`src/rtl/pps_pkg.sv`:
```
// Shared types and constants for the PPS sequence controller.
package pps_pkg;

  localparam int DEPTH = 8;
  localparam int SEL_W = 3;
  localparam int REP_W = 8;
  localparam int IDX_W = 3;
  localparam int LEN_W = 4;

  typedef enum logic [1:0] {
    ST_IDLE = 2'd0,
    ST_ARM  = 2'd1,
    ST_RUN  = 2'd2
  } state_t;

  typedef struct packed {
    logic [SEL_W-1:0] sel;
    logic [REP_W-1:0] rep;
  } tbl_entry_t;

  localparam tbl_entry_t TBL_RST = '{sel: 3'd0, rep: 8'd1};

  // A repeat count of zero behaves as a single period.
  function automatic logic [REP_W-1:0] rep_eff(input logic [REP_W-1:0] rep);
    return (rep == '0) ? REP_W'(1) : rep;
  endfunction

endpackage

```
`src/rtl/pps_seq_ctrl_if.sv`:
```
// Configuration, control and generator-facing signals of the PPS sequencer.
interface pps_seq_ctrl_if
  import pps_pkg::*;
#(
  parameter int WDOG_W = 32
);

  logic              wr_en_i;
  logic [IDX_W-1:0]  wr_addr_i;
  logic [SEL_W-1:0]  wr_sel_i;
  logic [REP_W-1:0]  wr_rep_i;
  logic [LEN_W-1:0]  seq_len_i;
  logic              loop_en_i;
  logic              start_i;
  logic              abort_i;
  logic [WDOG_W-1:0] wdog_lim_i;
  logic              pps_i;

  logic [SEL_W-1:0]  pps_sel_o;
  logic              pps_en_o;
  logic              busy_o;
  logic              done_o;
  logic              err_wdog_o;
  logic              cfg_err_o;
  logic [IDX_W-1:0]  cur_idx_o;
  logic [REP_W-1:0]  per_cnt_o;

  modport master (
    output wr_en_i, wr_addr_i, wr_sel_i, wr_rep_i, seq_len_i, loop_en_i,
           start_i, abort_i, wdog_lim_i, pps_i,
    input  pps_sel_o, pps_en_o, busy_o, done_o, err_wdog_o, cfg_err_o,
           cur_idx_o, per_cnt_o
  );

  modport slave (
    input  wr_en_i, wr_addr_i, wr_sel_i, wr_rep_i, seq_len_i, loop_en_i,
           start_i, abort_i, wdog_lim_i, pps_i,
    output pps_sel_o, pps_en_o, busy_o, done_o, err_wdog_o, cfg_err_o,
           cur_idx_o, per_cnt_o
  );

endinterface

```
`src/rtl/pps_seq_tbl.sv`:
```
// Sequence table: DEPTH entries of {sel, rep}, one write port, one async read port.
module pps_seq_tbl
  import pps_pkg::*;
#(
  parameter int DEPTH = pps_pkg::DEPTH
) (
  input  logic             aclk,
  input  logic             aresetn,
  input  logic             wr_en,
  input  logic [IDX_W-1:0] wr_addr,
  input  tbl_entry_t       wr_data,
  input  logic [IDX_W-1:0] rd_addr,
  output tbl_entry_t       rd_data
);

  tbl_entry_t mem [DEPTH];

  // Entry storage; out-of-range writes are dropped.
  always_ff @(posedge aclk or negedge aresetn) begin
    if (!aresetn) begin
      for (int i = 0; i < DEPTH; i++) mem[i] <= TBL_RST;
    end else if (wr_en && (int'(wr_addr) < DEPTH)) begin
      mem[wr_addr] <= wr_data;
    end
  end

  assign rd_data = (int'(rd_addr) < DEPTH) ? mem[rd_addr] : TBL_RST;

endmodule

```
`src/rtl/pps_seq_ctrl.sv`:
```
// PPS sequence controller: steps the generator through a table of
// {period select, repeat count} entries, counting PPS falling edges.
//
//   state   | meaning
//   --------+-------------------------------------------------------
//   ST_IDLE | generator off; table writable; waiting for start
//   ST_ARM  | select for entry 0 presented, enable still low (1 cycle)
//   ST_RUN  | generator enabled; counting edges, watchdog running
module pps_seq_ctrl
  import pps_pkg::*;
#(
  parameter int DEPTH  = pps_pkg::DEPTH,
  parameter int WDOG_W = 32
) (
  input  logic           aclk,
  input  logic           aresetn,
  pps_seq_ctrl_if.slave  bus
);

  localparam logic [LEN_W:0] LEN_MAX = (LEN_W+1)'(DEPTH);

  state_t            state_q, state_d;
  logic              pps_d;
  logic [IDX_W-1:0]  cur_idx_q, adv_idx, rd_addr;
  logic [REP_W-1:0]  per_cnt_q, rep_q;
  logic [SEL_W-1:0]  sel_q;
  logic [LEN_W-1:0]  len_q;
  logic              loop_q;
  logic [WDOG_W-1:0] wdog_q;
  logic              done_q, cfg_err_q, err_wdog_q;
  tbl_entry_t        rd_data, wr_data;

  logic len_ok, start_ok, start_bad, edge_run, wdog_hit;
  logic rep_last, idx_last, advance, seq_end;

  assign len_ok    = (bus.seq_len_i != '0) && ({1'b0, bus.seq_len_i} <= LEN_MAX);
  assign start_ok  = (state_q == ST_IDLE) && bus.start_i && !bus.abort_i && len_ok;
  assign start_bad = (state_q == ST_IDLE) && bus.start_i && !bus.abort_i && !len_ok;
  assign edge_run  = pps_d && !bus.pps_i && (state_q == ST_RUN);
  assign wdog_hit  = (state_q == ST_RUN) && (bus.wdog_lim_i != '0) && (wdog_q == bus.wdog_lim_i);
  assign rep_last  = (per_cnt_q == rep_q - 8'd1);
  assign idx_last  = ({1'b0, cur_idx_q} == len_q - 4'd1);
  assign advance   = edge_run && rep_last && !bus.abort_i && !wdog_hit;
  assign seq_end   = advance && idx_last && !loop_q;
  assign adv_idx   = idx_last ? '0 : cur_idx_q + 3'd1;
  // In IDLE the read port looks at entry 0 so a start can load it directly.
  assign rd_addr   = (state_q == ST_IDLE) ? '0 : adv_idx;
  assign wr_data   = '{sel: bus.wr_sel_i, rep: bus.wr_rep_i};

  pps_seq_tbl #(.DEPTH(DEPTH)) u_tbl (
    .aclk    (aclk),
    .aresetn (aresetn),
    .wr_en   (bus.wr_en_i && (state_q == ST_IDLE)),
    .wr_addr (bus.wr_addr_i),
    .wr_data (wr_data),
    .rd_addr (rd_addr),
    .rd_data (rd_data)
  );

  // State register.
  always_ff @(posedge aclk or negedge aresetn) begin
    if (!aresetn) state_q <= ST_IDLE;
    else          state_q <= state_d;
  end

  // Next state; abort outranks watchdog, which outranks the final advance.
  always_comb begin
    state_d = state_q;
    case (state_q)
      ST_IDLE: if (start_ok) state_d = ST_ARM;
      ST_ARM:  state_d = bus.abort_i ? ST_IDLE : ST_RUN;
      ST_RUN:  if (bus.abort_i || wdog_hit || seq_end) state_d = ST_IDLE;
      default: state_d = ST_IDLE;
    endcase
  end

  // Outputs; enable is decoded from state so reset drops it asynchronously.
  always_comb begin
    bus.pps_en_o   = (state_q == ST_RUN);
    bus.busy_o     = (state_q != ST_IDLE);
    bus.pps_sel_o  = sel_q;
    bus.done_o     = done_q;
    bus.err_wdog_o = err_wdog_q;
    bus.cfg_err_o  = cfg_err_q;
    bus.cur_idx_o  = cur_idx_q;
    bus.per_cnt_o  = per_cnt_q;
  end

  // Edge history, entry position, latched config and status flags.
  always_ff @(posedge aclk or negedge aresetn) begin
    if (!aresetn) begin
      pps_d      <= 1'b1;
      cur_idx_q  <= '0;
      per_cnt_q  <= '0;
      rep_q      <= 8'd1;
      sel_q      <= '0;
      len_q      <= '0;
      loop_q     <= 1'b0;
      done_q     <= 1'b0;
      cfg_err_q  <= 1'b0;
      err_wdog_q <= 1'b0;
    end else begin
      pps_d     <= bus.pps_i;
      done_q    <= seq_end;
      cfg_err_q <= start_bad;
      if (start_ok) begin
        err_wdog_q <= 1'b0;
        cur_idx_q  <= '0;
        per_cnt_q  <= '0;
        sel_q      <= rd_data.sel;
        rep_q      <= rep_eff(rd_data.rep);
        len_q      <= bus.seq_len_i;
        loop_q     <= bus.loop_en_i;
      end else if (state_q != ST_IDLE) begin
        if (bus.abort_i) begin
          per_cnt_q <= '0;
        end else if (wdog_hit) begin
          err_wdog_q <= 1'b1;
        end else if (edge_run) begin
          if (rep_last) begin
            per_cnt_q <= '0;
            if (!seq_end) begin
              cur_idx_q <= adv_idx;
              sel_q     <= rd_data.sel;
              rep_q     <= rep_eff(rd_data.rep);
            end
          end else begin
            per_cnt_q <= per_cnt_q + 8'd1;
          end
        end
      end
    end
  end

  // Watchdog: cycles in RUN since entry or the last counted edge.
  always_ff @(posedge aclk or negedge aresetn) begin
    if (!aresetn) begin
      wdog_q <= '0;
    end else if (state_q == ST_ARM) begin
      wdog_q <= '0;
    end else if (state_q == ST_RUN) begin
      wdog_q <= edge_run ? '0 : wdog_q + WDOG_W'(1);
    end
  end

endmodule

```
`src/flat_wrapper.sv`:
```
// flat-port wrapper written by rule: the top's interface ports become plain ports
module pps_seq_ctrl_flat import pps_pkg::*;
#(
  parameter int DEPTH  = pps_pkg::DEPTH,
  parameter int WDOG_W = 32
)
  (aclk, aresetn, bus_wr_en_i, bus_wr_addr_i, bus_wr_sel_i, bus_wr_rep_i, bus_seq_len_i, bus_loop_en_i, bus_start_i, bus_abort_i, bus_wdog_lim_i, bus_pps_i, bus_pps_sel_o, bus_pps_en_o, bus_busy_o, bus_done_o, bus_err_wdog_o, bus_cfg_err_o, bus_cur_idx_o, bus_per_cnt_o);
  pps_seq_ctrl_if #(.WDOG_W(WDOG_W)) bus_i ();
  input  logic aclk;
  input  logic aresetn;
  input wire logic [$bits(bus_i.wr_en_i)-1:0] bus_wr_en_i;
  input wire logic [$bits(bus_i.wr_addr_i)-1:0] bus_wr_addr_i;
  input wire logic [$bits(bus_i.wr_sel_i)-1:0] bus_wr_sel_i;
  input wire logic [$bits(bus_i.wr_rep_i)-1:0] bus_wr_rep_i;
  input wire logic [$bits(bus_i.seq_len_i)-1:0] bus_seq_len_i;
  input wire logic [$bits(bus_i.loop_en_i)-1:0] bus_loop_en_i;
  input wire logic [$bits(bus_i.start_i)-1:0] bus_start_i;
  input wire logic [$bits(bus_i.abort_i)-1:0] bus_abort_i;
  input wire logic [$bits(bus_i.wdog_lim_i)-1:0] bus_wdog_lim_i;
  input wire logic [$bits(bus_i.pps_i)-1:0] bus_pps_i;
  output wire logic [$bits(bus_i.pps_sel_o)-1:0] bus_pps_sel_o;
  output wire logic [$bits(bus_i.pps_en_o)-1:0] bus_pps_en_o;
  output wire logic [$bits(bus_i.busy_o)-1:0] bus_busy_o;
  output wire logic [$bits(bus_i.done_o)-1:0] bus_done_o;
  output wire logic [$bits(bus_i.err_wdog_o)-1:0] bus_err_wdog_o;
  output wire logic [$bits(bus_i.cfg_err_o)-1:0] bus_cfg_err_o;
  output wire logic [$bits(bus_i.cur_idx_o)-1:0] bus_cur_idx_o;
  output wire logic [$bits(bus_i.per_cnt_o)-1:0] bus_per_cnt_o;
  assign bus_i.wr_en_i = bus_wr_en_i;
  assign bus_i.wr_addr_i = bus_wr_addr_i;
  assign bus_i.wr_sel_i = bus_wr_sel_i;
  assign bus_i.wr_rep_i = bus_wr_rep_i;
  assign bus_i.seq_len_i = bus_seq_len_i;
  assign bus_i.loop_en_i = bus_loop_en_i;
  assign bus_i.start_i = bus_start_i;
  assign bus_i.abort_i = bus_abort_i;
  assign bus_i.wdog_lim_i = bus_wdog_lim_i;
  assign bus_i.pps_i = bus_pps_i;
  assign bus_pps_sel_o = bus_i.pps_sel_o;
  assign bus_pps_en_o = bus_i.pps_en_o;
  assign bus_busy_o = bus_i.busy_o;
  assign bus_done_o = bus_i.done_o;
  assign bus_err_wdog_o = bus_i.err_wdog_o;
  assign bus_cfg_err_o = bus_i.cfg_err_o;
  assign bus_cur_idx_o = bus_i.cur_idx_o;
  assign bus_per_cnt_o = bus_i.per_cnt_o;
  pps_seq_ctrl #(.DEPTH(DEPTH), .WDOG_W(WDOG_W)) u_core (.aclk(aclk), .aresetn(aresetn), .bus(bus_i));
endmodule
```
`config.mk`:
```
export PLATFORM = asap7
export DESIGN_NAME = pps_seq_ctrl_flat
export DESIGN_NICKNAME = d
export VERILOG_FILES = /design/src/rtl/pps_pkg.sv /design/src/rtl/pps_seq_ctrl_if.sv /design/src/rtl/pps_seq_tbl.sv /design/src/rtl/pps_seq_ctrl.sv /design/src/flat_wrapper.sv
export SDC_FILE = /design/constraint.sdc
export NUM_CORES = 1
export LEC_CHECK = 0
export ABC_AREA = 1
export BUFFER_PORTS_ARGS = -buffer_cell BUFx4_ASAP7_75t_R
export CORE_ASPECT_RATIO = 0.8
export CORE_MARGIN = 1.2
export CORE_UTILIZATION = 55
export CORNER = BC
export CTS_BUF_LIST = BUFx8_ASAP7_75t_R
export DETAILED_ROUTE_END_ITERATION = 10
export PLACE_DENSITY = 0.84
export SYNTH_ARGS = -nofsm -noshare
export SYNTH_HDL_FRONTEND = slang
export SYNTH_SLANG_ARGS = --single-unit
export TNS_END_PERCENT = 50
```
`constraint.sdc`:
```
# times in ps, capacitances in fF
create_clock -name aclk -period 285 [get_ports aclk]
set_input_delay 57 -clock aclk [delete_from_list [all_inputs] [get_ports aclk]]
set_output_delay 57 -clock aclk [all_outputs]
set_load 2 [all_outputs]
```
Yosys cells after proc, flatten, opt, wreduce, memory -nomap -nowiden
Index checks and enable logic that the tools add are counted.
{ "totals": {"regBits": 153, "output_inout_bits": 19, "in_bits": 57, "wordCells": 135} }
{ "op_classes": {"mux": 47, "addsub": 5, "n_reduce_logical": 38, "magnitude_cmp": 4, "n_bitwise": 2, "n_eq_ne": 11} }
{ "ops": {"columns": ["op", "n"], "rows": [
  ["8-bit 2-to-1 mux", 14],
  ["32-bit 2-to-1 mux", 3],
  ["88-bit bitwise mux", 1],
  ["3-bit 2-to-1 mux", 16],
  ["11-bit binary-select mux with 3-bit select", 1],
  ["11-bit demux with 3-bit select", 1],
  ["11-bit 2-to-1 mux", 3],
  ["32-bit by 1-bit adder with 32-bit output, second input constant", 1],
  ["32-bit equality test", 1],
  ["32-bit nonzero test", 1],
  ["1-bit logical AND", 16],
  ["2-bit nonzero test", 6],
  ["2-bit by 1-bit inequality test with 1-bit output, second input constant", 5],
  ["8-bit by 1-bit adder with 8-bit output, second input constant", 1],
  ["8-bit equality test", 1],
  ["4-bit >= comparator, second input constant", 2],
  ["8-bit logical NOT", 1],
  ["3-bit inverter with 4-bit output", 2],
  ["8-bit by 1-bit subtractor with 8-bit output, second input constant", 1],
  ["2-bit 2-to-1 mux", 3],
  ["2-bit one-hot mux with 3 select lines", 1],
  ["3-bit AND reduction", 2],
  ["6-bit AND reduction", 1],
  ["1-bit logical NOT", 5],
  ["14 further kinds", 18]
]} }

Depth between registers and ports, before layout
Gate-level depths: netlist of the first run.
{ "depth": {"word_depth": 17, "mapped_depth": 18, "depth_no_buf": 15} }

Hierarchy
From an unflattened synthesis of the first run, not the netlist that was laid out.
{ "hier_totals": {"cells_unflattened": 1287, "hier_area_um2": 165.673} }
{ "modules_own_cells": {"columns": ["module", "seq_area_each_um2", "cells_each", "area_each_um2", "n_inst"], "rows": [
  ["pps_seq_ctrl", 24.640, 740, 90.921, 1],
  ["pps_seq_tbl", 33.359, 547, 74.752, 1]
]} }

Least setup slack after synthesis of the first run
OpenSTA, ideal clock, no wires.
{ "synth_timing": {"path_type": "reg2reg", "start": "reg u_core.len_q[0]", "end": "reg u_core.rep_q[0]", "arrival_ps": 262.5, "setup_time_ps": 15.0, "t_required_ps": 270.0, "n_path_buf": 2, "path_stages_with_launch": 18, "path_slack_ps": 7.5, "cell_sequence": "DFFASRHQNx1 NAND2x2 INVx2 NAND2x1 NAND2x2 NAND2x2 OAI21x1 BUFx6f NOR2x2 BUFx6f NOR2x1 OAI21x1 NAND2x1 NAND2x1 NAND2x1 NOR2x1 NAND2x1 AOI21x1"} }
{ "synth_between": {"elab_chain_cells": 17} }
{ "synth_lines": {"columns": ["item", "line", "text"], "rows": [
  ["start, declared", "pps_seq_ctrl.sv:27", "logic [LEN_W-1:0] len_q;"],
  ["start signal, assigned", "pps_seq_ctrl.sv:112", "len_q <= bus.seq_len_i;"],
  ["4-bit by 1-bit subtractor with 4-bit output (*)", "pps_seq_ctrl.sv:42", "assign idx_last = ({1'b0, cur_idx_q} == len_q - 4'd1);"],
  ["3-bit by 4-bit equality test with 1-bit output (*)", "pps_seq_ctrl.sv:42", null],
  ["3-bit 2-to-1 mux", "pps_seq_ctrl.sv:45", "assign adv_idx = idx_last ? '0 : cur_idx_q + 3'd1;"],
  ["3-bit 2-to-1 mux", "pps_seq_ctrl.sv:47", "assign rd_addr = (state_q == ST_IDLE) ? '0 : adv_idx;"],
  ["3-bit inverter with 4-bit output (implied by the code)", "pps_seq_tbl.sv:27", "assign rd_data = (int'(rd_addr) < DEPTH) ? mem[rd_addr] : TBL_RST;"],
  ["11-bit binary-select mux with 3-bit select", "pps_seq_tbl.sv:27", null],
  ["11-bit 2-to-1 mux (implied by the code) (2 in series)", "pps_seq_tbl.sv:27", null],
  ["8-bit logical NOT", "pps_pkg.sv:25", "return (rep == '0) ? REP_W'(1) : rep;"],
  ["8-bit 2-to-1 mux", "pps_pkg.sv:25", null],
  ["8-bit 2-to-1 mux", "pps_seq_ctrl.sv:122", "if (!seq_end) begin"],
  ["8-bit 2-to-1 mux", "pps_seq_ctrl.sv:120", "if (rep_last) begin"],
  ["8-bit 2-to-1 mux", "pps_seq_ctrl.sv:119", "end else if (edge_run) begin"],
  ["8-bit 2-to-1 mux", "pps_seq_ctrl.sv:117", "end else if (wdog_hit) begin"],
  ["8-bit 2-to-1 mux", "pps_seq_ctrl.sv:115", "if (bus.abort_i) begin"],
  ["8-bit 2-to-1 mux", "pps_seq_ctrl.sv:114", "end else if (state_q != ST_IDLE) begin"],
  ["8-bit 2-to-1 mux", "pps_seq_ctrl.sv:106", "if (start_ok) begin"],
  ["end signal, assigned", "pps_seq_ctrl.sv:111", "rep_q <= rep_eff(rd_data.rep);"],
  ["end signal, assigned", "pps_seq_ctrl.sv:125", "rep_q <= rep_eff(rd_data.rep);"],
  ["end, declared", "pps_seq_ctrl.sv:25", "logic [REP_W-1:0] per_cnt_q, rep_q;"]
]} }
Every way passes the cells marked *; elsewhere a longest branch is shown, timed or not. The select of a mux whose other input is x is not followed.
A chain may end at the register's enable or synchronous reset.

Worst setup path in the final report of the first run
{ "layout_timing": {"start": "reg u_core.len_q[0]", "end": "reg u_core.sel_q[0] (netlist: u_core.bus.pps_sel_o[0])"} }
{ "layout_between": {"elab_chain_cells": 15} }
{ "layout_lines": {"columns": ["item", "line", "text"], "rows": [
  ["4-bit by 1-bit subtractor with 4-bit output (*)", "pps_seq_ctrl.sv:42", null],
  ["3-bit by 4-bit equality test with 1-bit output (*)", "pps_seq_ctrl.sv:42", null],
  ["3-bit 2-to-1 mux", "pps_seq_ctrl.sv:45", null],
  ["3-bit 2-to-1 mux", "pps_seq_ctrl.sv:47", null],
  ["3-bit inverter with 4-bit output (implied by the code)", "pps_seq_tbl.sv:27", null],
  ["11-bit binary-select mux with 3-bit select", "pps_seq_tbl.sv:27", null],
  ["11-bit 2-to-1 mux (implied by the code) (2 in series)", "pps_seq_tbl.sv:27", null],
  ["3-bit 2-to-1 mux", "pps_seq_ctrl.sv:122", null],
  ["3-bit 2-to-1 mux", "pps_seq_ctrl.sv:120", null],
  ["3-bit 2-to-1 mux", "pps_seq_ctrl.sv:119", null],
  ["3-bit 2-to-1 mux", "pps_seq_ctrl.sv:117", null],
  ["3-bit 2-to-1 mux", "pps_seq_ctrl.sv:115", null],
  ["3-bit 2-to-1 mux", "pps_seq_ctrl.sv:114", null],
  ["3-bit 2-to-1 mux", "pps_seq_ctrl.sv:106", null],
  ["end signal, assigned", "pps_seq_ctrl.sv:110", "sel_q <= rd_data.sel;"],
  ["end signal, assigned", "pps_seq_ctrl.sv:124", "sel_q <= rd_data.sel;"],
  ["end, declared", "pps_seq_ctrl.sv:26", "logic [SEL_W-1:0] sel_q;"]
]} }
Marked as above.

==> results of run 1 <==
where the power goes:
part,leakage [nW],switching [mW],internal (mW)
logic,70.3,0.550,0.533
clock network,3.99,0.376,0.328
registers,17.6,0.160,0.910
total,91.9,1.09,1.77
metal layers:
layer | global-route usage, % | wire, um | vias up
M1 | - | - | 3888
M2 | 26.91 | 1112 | 5865
M3 | 22.14 | 1524 | 778
M4 | 2.710 | 408 | 89
M5 | 2.236 | 79 | 0
M6 | 0 | 0 | 0
M7 | 0 | 0 | -
timing repair:
action,4_1_cts,5_1_grt
gates resized for setup,0,4
pin swaps,0,1
setup buffers,2,4
setup endpoints to repair,1,4
cell families after synthesis:
| family | after synthesis |
|---|---|
| and+or+nand+nor | 434 |
| xor gates and xnor gates | 48 |
| buffers and inverters | 159 |
| DFF | 153 |
| other | 1 |
| AOI/OAI and AO/OA | 284 |
registers in the layout (all words and copies together) (netlist names):
register,count
u_core.wdog_q,32
u_core.u_tbl.mem,88
u_core.bus.err_wdog_o,1
u_core.len_q,4
u_core.state_q,2
u_core.bus.cur_idx_o,3
u_core.rep_q,8
u_core.bus.pps_sel_o,3
u_core.loop_q,1
u_core.pps_d,1
u_core.bus.done_o,1
u_core.bus.per_cnt_o,8
u_core.bus.cfg_err_o,1
final timing paths:
kind,startpoint,cells after the start,slack (ps),endpoint
min in group asynchronous,aresetn,1,16,u_core.bus.err_wdog_o
min,bus_pps_i,1,10,u_core.pps_d
max in group asynchronous,aresetn,2,179,u_core.wdog_q[10]
max,u_core.len_q[0],14,1,u_core.bus.pps_sel_o[0]
max reg2reg,u_core.len_q[0],14,1,u_core.bus.pps_sel_o[0]
min reg2reg,u_core.bus.pps_sel_o[0],1,41,u_core.bus.pps_sel_o[0]
final cells by class:
cell class / count / area share, %
clock buffer: 18 / 1.844
inverter: 112 / 2.962
multi-input combinational: 766 / 46.11
tap: 106 / 1.809
sequential: 153 / 33.95
timing repair buffer: 132 / 7.793
tie: 153 / 3.918
clock inverter: 14 / 1.613
critical path: cells and delay by family, from the launching register on:
family                 cells  cell delay, ps
buffers and inverters      3              44
AOI/OAI and AO/OA          6              83
DFF                        1              62
and+or+nand+nor            5              72
cells in the final DEF, fill, tap and decap left out, types with 4 or more instances in the layout:
cell and count:
XNOR2x2 17, AO21x1 87, NOR2x2 4, NAND2x2 7
TIEHIx1 153, BUFx8 18, BUFx4 75, AND5x1 4
INVx5 6, NAND3x1 7, AND4x1 10, AND3x1 31
AOI211x1 5, AND2x2 25, OR3x1 4, NOR2x1 123
DFFASRHQNx1 153, OR2x2 6, NOR3x1 14, INVx2 6
OA21x2 78, BUFx3 46, OAI21x1 52, AOI21x1 47
AOI22x1 5, NAND2x1 173, XOR2x2 29, INVx1 104
BUFx6f 9, OR4x1 21
metrics by stage:
step	setup slack, ps	setup TNS, ps	total power, mW
after detailed placement	4.314	0	2.138
after global routing	-3.802	-11.69	2.937
after CTS	2.863	0	2.841
after global placement	8.728	0	2.124
final	1.454	0	2.857
after floorplan	7.490	0	1.950
==> out/qor.yml, run 1 <==
outcome:
  status: "completed"
cts:
  numCtsBuffers: 17
  clock-sinks: 153
  cts_tree: "built"
  hold_buffers: 0
  clk_path_buf_depth: 2
  clock_latency_ps: 51
  root_buffer: "BUFx8"
  path_clk_slew_ps: 17
  htreeDepth: 4
pwr:
  p_per_area_nw_per_um2: 16720
  power.leakage_nw: 91.94
  irDropWorstVdd_uv: 5642
synthesis:
  yosysMostFrequentCell: "NAND2x1"
  synth_commonest_cells: "173 x NAND2x1, 153 x DFFASRHQNx1, 123 x NOR2x1"
  synth_ff_type: "DFFASRHQNx1"
  synth_cell_types: 40
  synth_comb_area_leader: "simple AND/OR/NAND/NOR gates"
  yosysSeqAreaShare_pct: 39.79
  synth-seq-cells: 153
  synth-compound-area-share_pct: 20.60
  synth_warnings: 1
  syn_avg_cell_area_sq_um: 0.1351
  netlist_area_sq_um: 145.8
  yosys-top-cells-area: "DFFASRHQNx1 40%, NAND2x1 10%, NOR2x1 7.4%"
  synthAdderAreaFrac_pct: 0
  synth-simple-area-share_pct: 28.14
  synth_top_area_share_pct: 39.79
  synth-async-reset-ratio_pct: 100.0
  synth_xor_area_share_pct: 5.302
  syn_inst: 1079
  synth_top_area_cell: "DFFASRHQNx1"
layout:
  multi_input_area_sq_um: 78.76
  utilization_pct: 65.79
  seq_area_sq_um: 58.00
  layout-drive-gt1-share_pct: 25.52
  fillers: 1282
  fin_nets: 1392
  antenna_cells: 0
  fin_cells: 1454
  final_area_sq_um: 170.8
  syn2layout_area_growth_pct: 17.20
grt:
  grt_overflow: 0
  grt_pass1_vias: 9834
  grt_usage_pct: 11.04
  grt_max_degree: 45
  grt_pass1_wl_mm: 5.001
worst_setup_path:
  cp.required_ps: 320
  cp-end-kind: "flip-flop"
  crit_path_start_kind: "flip-flop"
  crit_fanout: 10
  critical_path_class: "reg2reg"
  arrival_ps: 318
  cp_slowest_cell: "DFFASRHQNx1"
  crit_chain: "NAND2x2, INVx2, AOI21x1, NOR2x1, NOR2x1, AOI21x1, NAND2x2, BUFx6f, INVx3, AO21x1, AO21x1, AOI21x1, NOR2x1, AOI22x1"
  critPathMaxStageDelay_ps: 62
sta:
  post-route-period-util_pct: 99.49
  setup_viol: 0
  hold_viol_final: 0
  timing.clock.skew_ps: 5.385
  hold_slack_ps: 9.923
  layout_min_cycle_time_ps: 283.5
  slew_violations: 0
  fmax_mhz: 3527
  rsz0062_at_grt: "yes"
  relSlewSlack_pct: 58.56
  tightest_slew_ps: 132.6
routing:
  num_vias: 10620
  routed_wl_mm: 3.124
  drc_errors: 0
  detail_route.iter0.violations: 188
  avgRoutedWirePerCell_um: 2.149
  antenna_left: 0
  dr.pass1.iters: 4
  viasPerCell: 7.304
floorplan:
  fp.dieArea_sq_um: 349.4
  die_h_um: 16.96
  start_util_pct: 56.14
  core_area_sq_um: 259.6
  die_x_um: 20.60
  pin_count: 76
  rows: 53
placement:
  dp_hpwl_mm: 2.294
  place.gp.congestion: 0.6277
  portBuffers: 75
  dp_cells: 1416
  placed_cell_area_sq_um: 164.2
worst_hold_path:
  hold_path_class: "in2reg"
job:
  maxCapViolations: 0
No activity file was read; power rests on OpenSTA's default activity.
==> run 2, diff against run 1 <==
--- a/config.mk
+++ b/config.mk
@@ -7,13 +7,13 @@
 export LEC_CHECK = 0
 export ABC_AREA = 1
 export BUFFER_PORTS_ARGS = -buffer_cell BUFx4_ASAP7_75t_R
-export CORE_ASPECT_RATIO = 0.8
-export CORE_MARGIN = 1.2
-export CORE_UTILIZATION = 55
+export CORE_ASPECT_RATIO = 1.75
+export CORE_MARGIN = 1
+export CORE_UTILIZATION = 50
 export CORNER = BC
 export CTS_BUF_LIST = BUFx8_ASAP7_75t_R
 export DETAILED_ROUTE_END_ITERATION = 10
-export PLACE_DENSITY = 0.84
+export PLACE_DENSITY = 0.78
 export SYNTH_ARGS = -nofsm -noshare
 export SYNTH_HDL_FRONTEND = slang
 export SYNTH_SLANG_ARGS = --single-unit
==> run 2 against run 1 <==
Effect of this change:
- clock power decreased by 9.8%
- combinational power about the same
- cell area is 1.2% higher
- first-iteration DRC count grew 22%
- highest routed layer is now M7
- core utilization down 5.8 points
- worst hold slack got worse by 1.3 ps
- clock skew is 0.32 ps lower
- critical endpoint is now u_core.rep_q[0]
- power fell by 2.0%
- setup slack better by 3.2 ps
- global-route usage fell by 0.22 points
==> out/qor.yml, run 2 (same netlist as run 1, synthesis figures left out) <==
floorplan:
  start_util_pct: 50.61  # was 56.14%
  pin_count: 76  # unchanged
  rows: 83  # was 53
  core_area_sq_um: 288.0  # was 259.6 sq um
  fp.dieArea_sq_um: 366.5  # was 349.4 sq um
  die_x_um: 14.91  # was 20.60 um
  die_h_um: 24.59  # was 16.96 um
sta:
  layout_min_cycle_time_ps: 280.3  # was 283.5 ps
  tightest_slew_ps: 225.9  # was 132.6 ps
  post-route-period-util_pct: 98.37  # was 99.49%
  layout_setup_ws_ps: 4.655  # was 1.454 ps
  fmax_mhz: 3567  # was 3527 MHz
  hold_viol_final: 0  # unchanged
  relSlewSlack_pct: 29.40  # was 58.56%
  slew_violations: 0  # unchanged
  setup_viol: 0  # unchanged
  hold_slack_ps: 8.613  # was 9.923 ps
  timing.clock.skew_ps: 5.066  # was 5.385 ps
  rsz0062_at_grt: "yes"  # unchanged
  fin_tns_setup_ps: 0  # unchanged
routing:
  viasPerCell: 6.737  # was 7.304
  dr_wl_m3_mm: 1.902  # was 1.524 mm
  drt-m2-wl_um: 936  # was 1.112 mm
  detail_route.iter0.violations: 229  # was 188
  num_vias: 10290  # was 10620
  wl_m4_um: 249  # was 408 um
  avgRoutedWirePerCell_um: 2.103  # was 2.149 um
  dr.pass1.iters: 4  # unchanged
  routed_wl_mm: 3.211  # was 3.124 mm
  antenna_left: 0  # unchanged
  drc_errors: 0  # unchanged
layout:
  final_cell_mix: "168 x NAND2x1, 153 x DFFASRHQNx1, 153 x TIEHIx1"  # was 173 x NAND2x1, 153 x DFFASRHQNx1, 153 x TIEHIx1
  antenna_cells: 0  # unchanged
  layout-drive-gt1-share_pct: 26.75  # was 25.52%
  regMostFlops: "u_core.u_tbl.mem"  # unchanged
  syn2layout_area_growth_pct: 18.59  # was 17.20%
  fin_nets: 1405  # was 1392
  largest_reg_flops: 88  # unchanged
  top_regs: "u_core.u_tbl.mem: 88 flops, u_core.wdog_q: 32 flops"  # unchanged
  final_common_cell: "NAND2x1"  # unchanged
  final_area_sq_um: 172.8  # was 170.8 sq um
  fillers: 1524  # was 1282
grt:
  grt_max_degree: 58  # was 45
  grt_pass1_vias: 9780  # was 9834
  grt_overflow: 0  # unchanged
  grt_usage_pct: 10.82  # was 11.04%
  grt_pass1_wl_mm: 5.031  # was 5.001 mm
worst_setup_path:
  critical_path_class: "reg2reg"  # unchanged
  crit_path_start_kind: "flip-flop"  # unchanged
  cp.required_ps: 327  # was 320 ps
  rr_worst_depth: 14  # unchanged
  worstReg2RegStart: "u_core.len_q[0]"  # unchanged
  crit_fanout: 9  # was 10
  cp-end-kind: "flip-flop"  # unchanged
  regToRegSetupSlack_ps: 5  # was 1 ps
  arrival_ps: 322  # was 318 ps
  r2r_end: "u_core.rep_q[0]"  # was u_core.bus.pps_sel_o[0]
placement:
  place_ws_ps: 9.943  # was 4.314 ps
  dp_hpwl_mm: 2.531  # was 2.294 mm
  place.gp.congestion: 0.6689  # was 0.6277
  placed_cell_area_sq_um: 166.8  # was 164.2 sq um
  portBuffers: 75  # unchanged
cts:
  hold_buffers: 0  # unchanged
  htreeDepth: 4  # unchanged
  clk_path_buf_depth: 2  # unchanged
  numCtsBuffers: 17  # unchanged
  clock-sinks: 153  # unchanged
  clock_latency_ps: 50  # was 51 ps
  root_buffer: "BUFx8"  # unchanged
  cts_tree: "built"  # unchanged
  path_clk_slew_ps: 13  # was 17 ps
worst_hold_path:
  hold_path_class: "in2async"  # was in2reg
pwr:
  p_per_area_nw_per_um2: 16190  # was 16720 nW/um^2
  power.leakage_nw: 94.23  # was 91.94 nW
  irDropWorstVdd_uv: 5634  # was 5642 uV
outcome:
  status: "completed"  # unchanged
job:
  maxCapViolations: 0  # unchanged
==> run 2: cell count changes in the layout (fill, tap and decap cells not counted), sizes merged <==
cell,previous run,this run
BUF,150,164
CKINVDC,6,0
INV,120,125
==> run 2: per-stage QoR <==
| step | power, mW | utilization (%) | std cells |
|---|---|---|---|
| 2_1_floorplan | 1.950 | - | 1231 |
| 3_3_place_gp | 2.132 | 57.90 | 1485 |
| 3_5_place_dp | 2.146 | 57.90 | 1485 |
| 4_1_cts | 2.776 | 59.39 | 1517 |
| 5_1_grt | 2.885 | 60.01 | 1527 |
| 6_report | 2.799 | 60.01 | 1527 |
==> run 2: worst max-delay path by stage <==
stage	start	to	slack [ps]
after floorplan	u_core.len_q[0]	u_core.rep_q[0]	7
after global placement	bus_wdog_lim_i[27]	u_core.rep_q[1]	12
after detailed placement	u_core.len_q[2]	u_core.rep_q[0]	10
after CTS	u_core.len_q[2]	u_core.rep_q[0]	5
after global routing	u_core.len_q[0]	u_core.rep_q[0]	-1
final	u_core.len_q[0]	u_core.rep_q[0]	5
==> run 2: worst max-delay path: stages (launching register included) <==
cell and delay [ps]:
DFFASRHQNx1 55, BUFx3 20, NAND3x1 9, NAND3x1 26
NAND2x2 10, OAI21x1 17, NOR2x2 20, BUFx4f 25
AO21x1 20, NOR2x1 9, OAI21x1 8, NAND2x1 16
NOR2x1 13, NAND2x1 12, AOI21x1 8
==> run 2: area by class of cell <==
cell class | instances | area [sq um] | share of cell area [%]
Inverter | 112 | 5.059 | 2.927
Clock inverter | 13 | 0.9623 | 0.5567
Multi-Input combinational cell | 766 | 79.29 | 45.87
Clock buffer | 19 | 3.324 | 1.923
Sequential cell | 153 | 58.00 | 33.56
Tap cell | 166 | 4.841 | 2.801
Tie cell | 153 | 6.692 | 3.872
Timing Repair Buffer | 145 | 14.68 | 8.494
==> run 2: layer usage <==
| metal | vias up | share of wire (%) | track usage (%) |
|---|---|---|---|
| M4 | 71 | 7.8 | 2.113 |
| M1 | 3915 | - | - |
| M6 | 4 | 0.16 | 0 |
| M2 | 5754 | 29 | 19.97 |
| M7 | - | 0.34 | 0.1820 |
| M3 | 537 | 59 | 26.09 |
| M5 | 6 | 3.3 | 3.703 |
==> run 2: repair_timing <==
action | CTS | global route
endpoints found under the setup margin | 0 | 1
setup buffers | 0 | 8
resized for setup | 0 | 21
==> run 2: report_power, final <==
part	switching (mW)	internal [mW]	total, mW
combinational	0.550	0.536	1.09
sequential	0.166	0.913	1.08
clock	0.312	0.322	0.634
==> run 3, diff against run 2 <==
--- a/config.mk
+++ b/config.mk
@@ -16,5 +16,7 @@
 export PLACE_DENSITY = 0.78
 export SYNTH_ARGS = -nofsm -noshare
 export SYNTH_HDL_FRONTEND = slang
+export SYNTH_HIERARCHICAL = 1
+export SYNTH_MINIMUM_KEEP_SIZE = 0
 export SYNTH_SLANG_ARGS = --single-unit
 export TNS_END_PERCENT = 50
==> run 3 against run 2 <==
Effect of this change:
- critical endpoint is now u_core/rep_q[0]
- core utilization fell by 0.64 points
- synthesized cell count up 19%
- die area is 12% higher
- clock-buffer cell count decreased by 1
- clock skew decreased by 0.43 ps
- final cell count increased by 15%
- the flow now finishes with violations (setup timing)
- non-clock buffer count is 27 higher
==> out/qor.yml, run 3 <==
synthesis:
  syn_inst: 1287  # was 1079
  yosysMostFrequentCell: "NOR2x1"  # was NAND2x1
  synth_warnings: 34  # was 1
  synth-seq-cells: 153  # unchanged
  yosysSeqAreaShare_pct: 35.01  # was 39.79%
  syn_avg_cell_area_sq_um: 0.1287  # was 0.1351 sq um
  synth_top_area_cell: "DFFASRHQNx1"  # unchanged
  synth_commonest_cells: "211 x NOR2x1, 203 x NAND2x1, 154 x INVx1"  # was 173 x NAND2x1, 153 x DFFASRHQNx1, 123 x NOR2x1
  synth-async-reset-ratio_pct: 100.0  # unchanged
  synth_cell_types: 43  # was 40
  yosys-top-cells-area: "DFFASRHQNx1 35%, NOR2x1 11%, NAND2x1 11%"  # was DFFASRHQNx1 40%, NAND2x1 10%, NOR2x1 7.4%
  synth_ff_type: "DFFASRHQNx1"  # unchanged
  netlist_area_sq_um: 165.7  # was 145.8 sq um
  synth_top_area_share_pct: 35.01  # was 39.79%
worst_setup_path:
  regToRegSetupSlack_ps: -34  # was 5 ps
  crit_chain: "XNOR2x2, AO21x1, NAND2x1, NOR2x1, NAND2x1, AND3x1, AND2x2, INVx4, BUFx6f, OAI21x1, NOR2x1, OAI21x1, NAND2x1, OR5x1, OAI21x1, AOI21x1, NOR2x1"  # was BUFx3, NAND3x1, NAND3x1, NAND2x2, OAI21x1, NOR2x2, BUFx4f, AO21x1, NOR2x1, OAI21x1, NAND2x1, NOR2x1, NAND2x1, AOI21x1
  cp.required_ps: 320  # was 327 ps
  arrival_ps: 354  # was 322 ps
  rr_worst_depth: 17  # was 14
  crit_family: "simple AND/OR/NAND/NOR gates"  # unchanged
  critPathMaxStageDelay_ps: 48  # was 55 ps
  worst-path-buf-inv: 2  # unchanged
  crit_path_start_kind: "flip-flop"  # unchanged
  cp-end-kind: "flip-flop"  # unchanged
  r2r_end: "u_core/rep_q[0]"  # was u_core.rep_q[0]
  worstReg2RegStart: "u_core/len_q[1]"  # was u_core.len_q[0]
  critical_path_class: "reg2reg"  # unchanged
  crit_fanout: 7  # was 9
  cp_slowest_cell: "DFFASRHQNx1"  # unchanged
layout:
  layout-drive-gt1-share_pct: 25.40  # was 26.75%
  regMostFlops: "u_core/u_tbl/mem"  # was u_core.u_tbl.mem
  largest_reg_flops: 88  # unchanged
  multi_input_area_sq_um: 92.80  # was 79.29 sq um
  top_regs: "u_core/u_tbl/mem: 88 flops, u_core/wdog_q: 32 flops"  # was u_core.u_tbl.mem: 88 flops, u_core.wdog_q: 32 flops
  syn2layout_area_growth_pct: 16.79  # was 18.59%
  antenna_cells: 0  # unchanged
  final_common_cell: "NOR2x1"  # was NAND2x1
  fillers: 1721  # was 1524
  final_cell_mix: "211 x NOR2x1, 203 x NAND2x1, 154 x INVx1"  # was 168 x NAND2x1, 153 x DFFASRHQNx1, 153 x TIEHIx1
  seq_area_sq_um: 58.00  # unchanged
  fin_nets: 1619  # was 1405
  fin_cells: 1751  # was 1527
  utilization_pct: 59.37  # was 60.01%
floorplan:
  fp.dieArea_sq_um: 411.0  # was 366.5 sq um
  die_x_um: 15.76  # was 14.91 um
  start_util_pct: 50.84  # was 50.61%
  die_h_um: 26.08  # was 24.59 um
  core_area_sq_um: 325.9  # was 288.0 sq um
  rows: 88  # was 83
  pin_count: 76  # unchanged
pwr:
  p_per_area_nw_per_um2: 14770  # was 16190 nW/um^2
  pwr-share-clk_pct: 23.6  # was 22.6%
  p_sw_mw: 1.142  # was 1.028 mW
  comb_power_share_pct: 42.2  # was 38.8%
  p_sw_share_pct: 39.95  # was 36.71%
  irDropWorstVdd_uv: 5957  # was 5634 uV
  report.power.total_mw: 2.858  # was 2.799 mW
  power.leakage_nw: 107.1  # was 94.23 nW
  p_int_mw: 1.716  # was 1.771 mW
  p_seq_share_pct: 34.2  # was 38.5%
cts:
  numCtsBuffers: 17  # unchanged
  clock-sinks: 153  # unchanged
  htreeDepth: 4  # unchanged
  root_buffer: "BUFx8"  # unchanged
  clock_latency_ps: 51  # was 50 ps
  path_clk_slew_ps: 14  # was 13 ps
  clk_path_buf_depth: 2  # unchanged
  cts_tree: "built"  # unchanged
outcome:
  violations: "setup timing"
  status: "complete, but fails checks"  # was completed
sta:
  tightest_slew_ps: 106.2  # was 225.9 ps
  fin_tns_setup_ps: -171.3  # was 0 ps
  hold_viol_final: 0  # unchanged
  setup_viol: 9  # was 0
  post-route-period-util_pct: 111.9  # was 98.37%
  rsz0062_at_grt: "yes"  # unchanged
  slew_violations: 0  # unchanged
  relSlewSlack_pct: 66.80  # was 29.40%
  layout_setup_ws_ps: -33.84  # was 4.655 ps
  timing.clock.skew_ps: 4.635  # was 5.066 ps
  fmax_mhz: 3136  # was 3567 MHz
  layout_min_cycle_time_ps: 318.8  # was 280.3 ps
grt:
  grt_pass1_wl_mm: 5.551  # was 5.031 mm
  grt_max_degree: 37  # was 58
  grt_overflow: 0  # unchanged
  grt_usage_pct: 10.82  # about the same
  grt_pass1_vias: 10990  # was 9780
routing:
  avgRoutedWirePerCell_um: 2.033  # was 2.103 um
  detail_route.iter0.violations: 172  # was 229
  routed_wl_mm: 3.559  # was 3.211 mm
  viasPerCell: 6.561  # was 6.737
  dr.pass1.iters: 4  # unchanged
  num_vias: 11490  # was 10290
  drc_errors: 0  # unchanged
  antenna_left: 0  # unchanged
worst_hold_path:
  hold_path_class: "in2reg"  # was in2async
  hold_path.startpoint: "bus_pps_i"
  hold_path_end: "u_core/pps_d"
  min_path_cells: 1
placement:
  portBuffers: 75  # unchanged
  dp_cells: 1701  # was 1485
  place_ws_ps: -36.29  # was 9.943 ps
  place.gp.congestion: 0.5688  # was 0.6689
  dp_hpwl_mm: 2.843  # was 2.531 mm
job:
  maxCapViolations: 0  # unchanged
[run 3: cell count changes after synthesis, moves of 18 or more]
cell,change
AND2x2,+20
AO21x1,-35
INVx1,+50
NAND2x1,+30
NOR2x1,+88
OA21x2,-36
OAI21x1,+43
XNOR2x2,+18
[run 3: logic make-up after synthesis]
group | after synthesis | synth area share (%)
xor+xnor | 50 | 4.840
buf+inv | 232 | 8.994
compound gates | 277 | 18.62
simple gates | 573 | 32.48
other cells | 2 | 0.05280
flops | 153 | 35.01
[run 3: through the flow]
step / hold WS [ps] / instance area, sq um
2_1_floorplan: 31.21 / 172.6
3_3_place_gp: 47.89 / 185.5
3_5_place_dp: 47.87 / 185.5
4_1_cts: 9.598 / 191.7
5_1_grt: 8.913 / 193.5
6_report: 12.74 / 193.5
[run 3: worst max-delay path by stage]
stage	endpoint	depth (start not counted)	startpoint	slack (ps)
after detailed placement	u_core/rep_q[0]	17	u_core/bus.cur_idx_o[0]	-36
final	u_core/rep_q[0]	17	u_core/len_q[1]	-34
after floorplan	u_core/rep_q[0]	17	u_core/len_q[1]	-36
after global routing	u_core/rep_q[0]	17	u_core/len_q[1]	-41
after global placement	u_core/rep_q[0]	17	u_core/bus.cur_idx_o[0]	-32
after CTS	u_core/rep_q[0]	17	u_core/len_q[1]	-28
[run 3: layout make-up]
cell class / instances / share of cell area, %
clock buffer: 18 / 1.628
multi-input combinational: 900 / 47.96
tie: 153 / 3.459
tap: 176 / 2.652
clock inverter: 14 / 1.040
timing repair buffer: 172 / 9.411
sequential: 153 / 29.98
inverter: 165 / 3.873
[run 3: power groups by stage]
stage,sequential (mW),clock [mW],combinational (mW)
after CTS,0.979,0.680,1.19
after floorplan,0.951,0,1.03
after global placement,0.992,0,1.17
after detailed placement,0.992,0,1.18
after global routing,0.987,0.704,1.26
final,0.979,0.674,1.21
[run 3: repair_timing]
item                       in CTS  in global routing
cloned                          0                  2
pin swaps                       6                  8
setup buffers                   8                  8
hold buffers                    0                  0
gates resized for setup         6                 12
setup endpoints to repair       9                 10
[run 3: layer usage]
| metal | vias to the layer above | part of all wire, % | routed length (um) | track usage (%) |
|---|---|---|---|---|
| M1 | 4424 | - | - | - |
| M2 | 6459 | 29 | 1044 | 19.00 |
| M3 | 516 | 61 | 2177 | 27.08 |
| M4 | 90 | 6.4 | 226 | 2.479 |
| M5 | 0 | 3.1 | 111 | 3.044 |
| M6 | 0 | 0 | 0 | 0 |
| M7 | - | 0 | 0 | 0 |
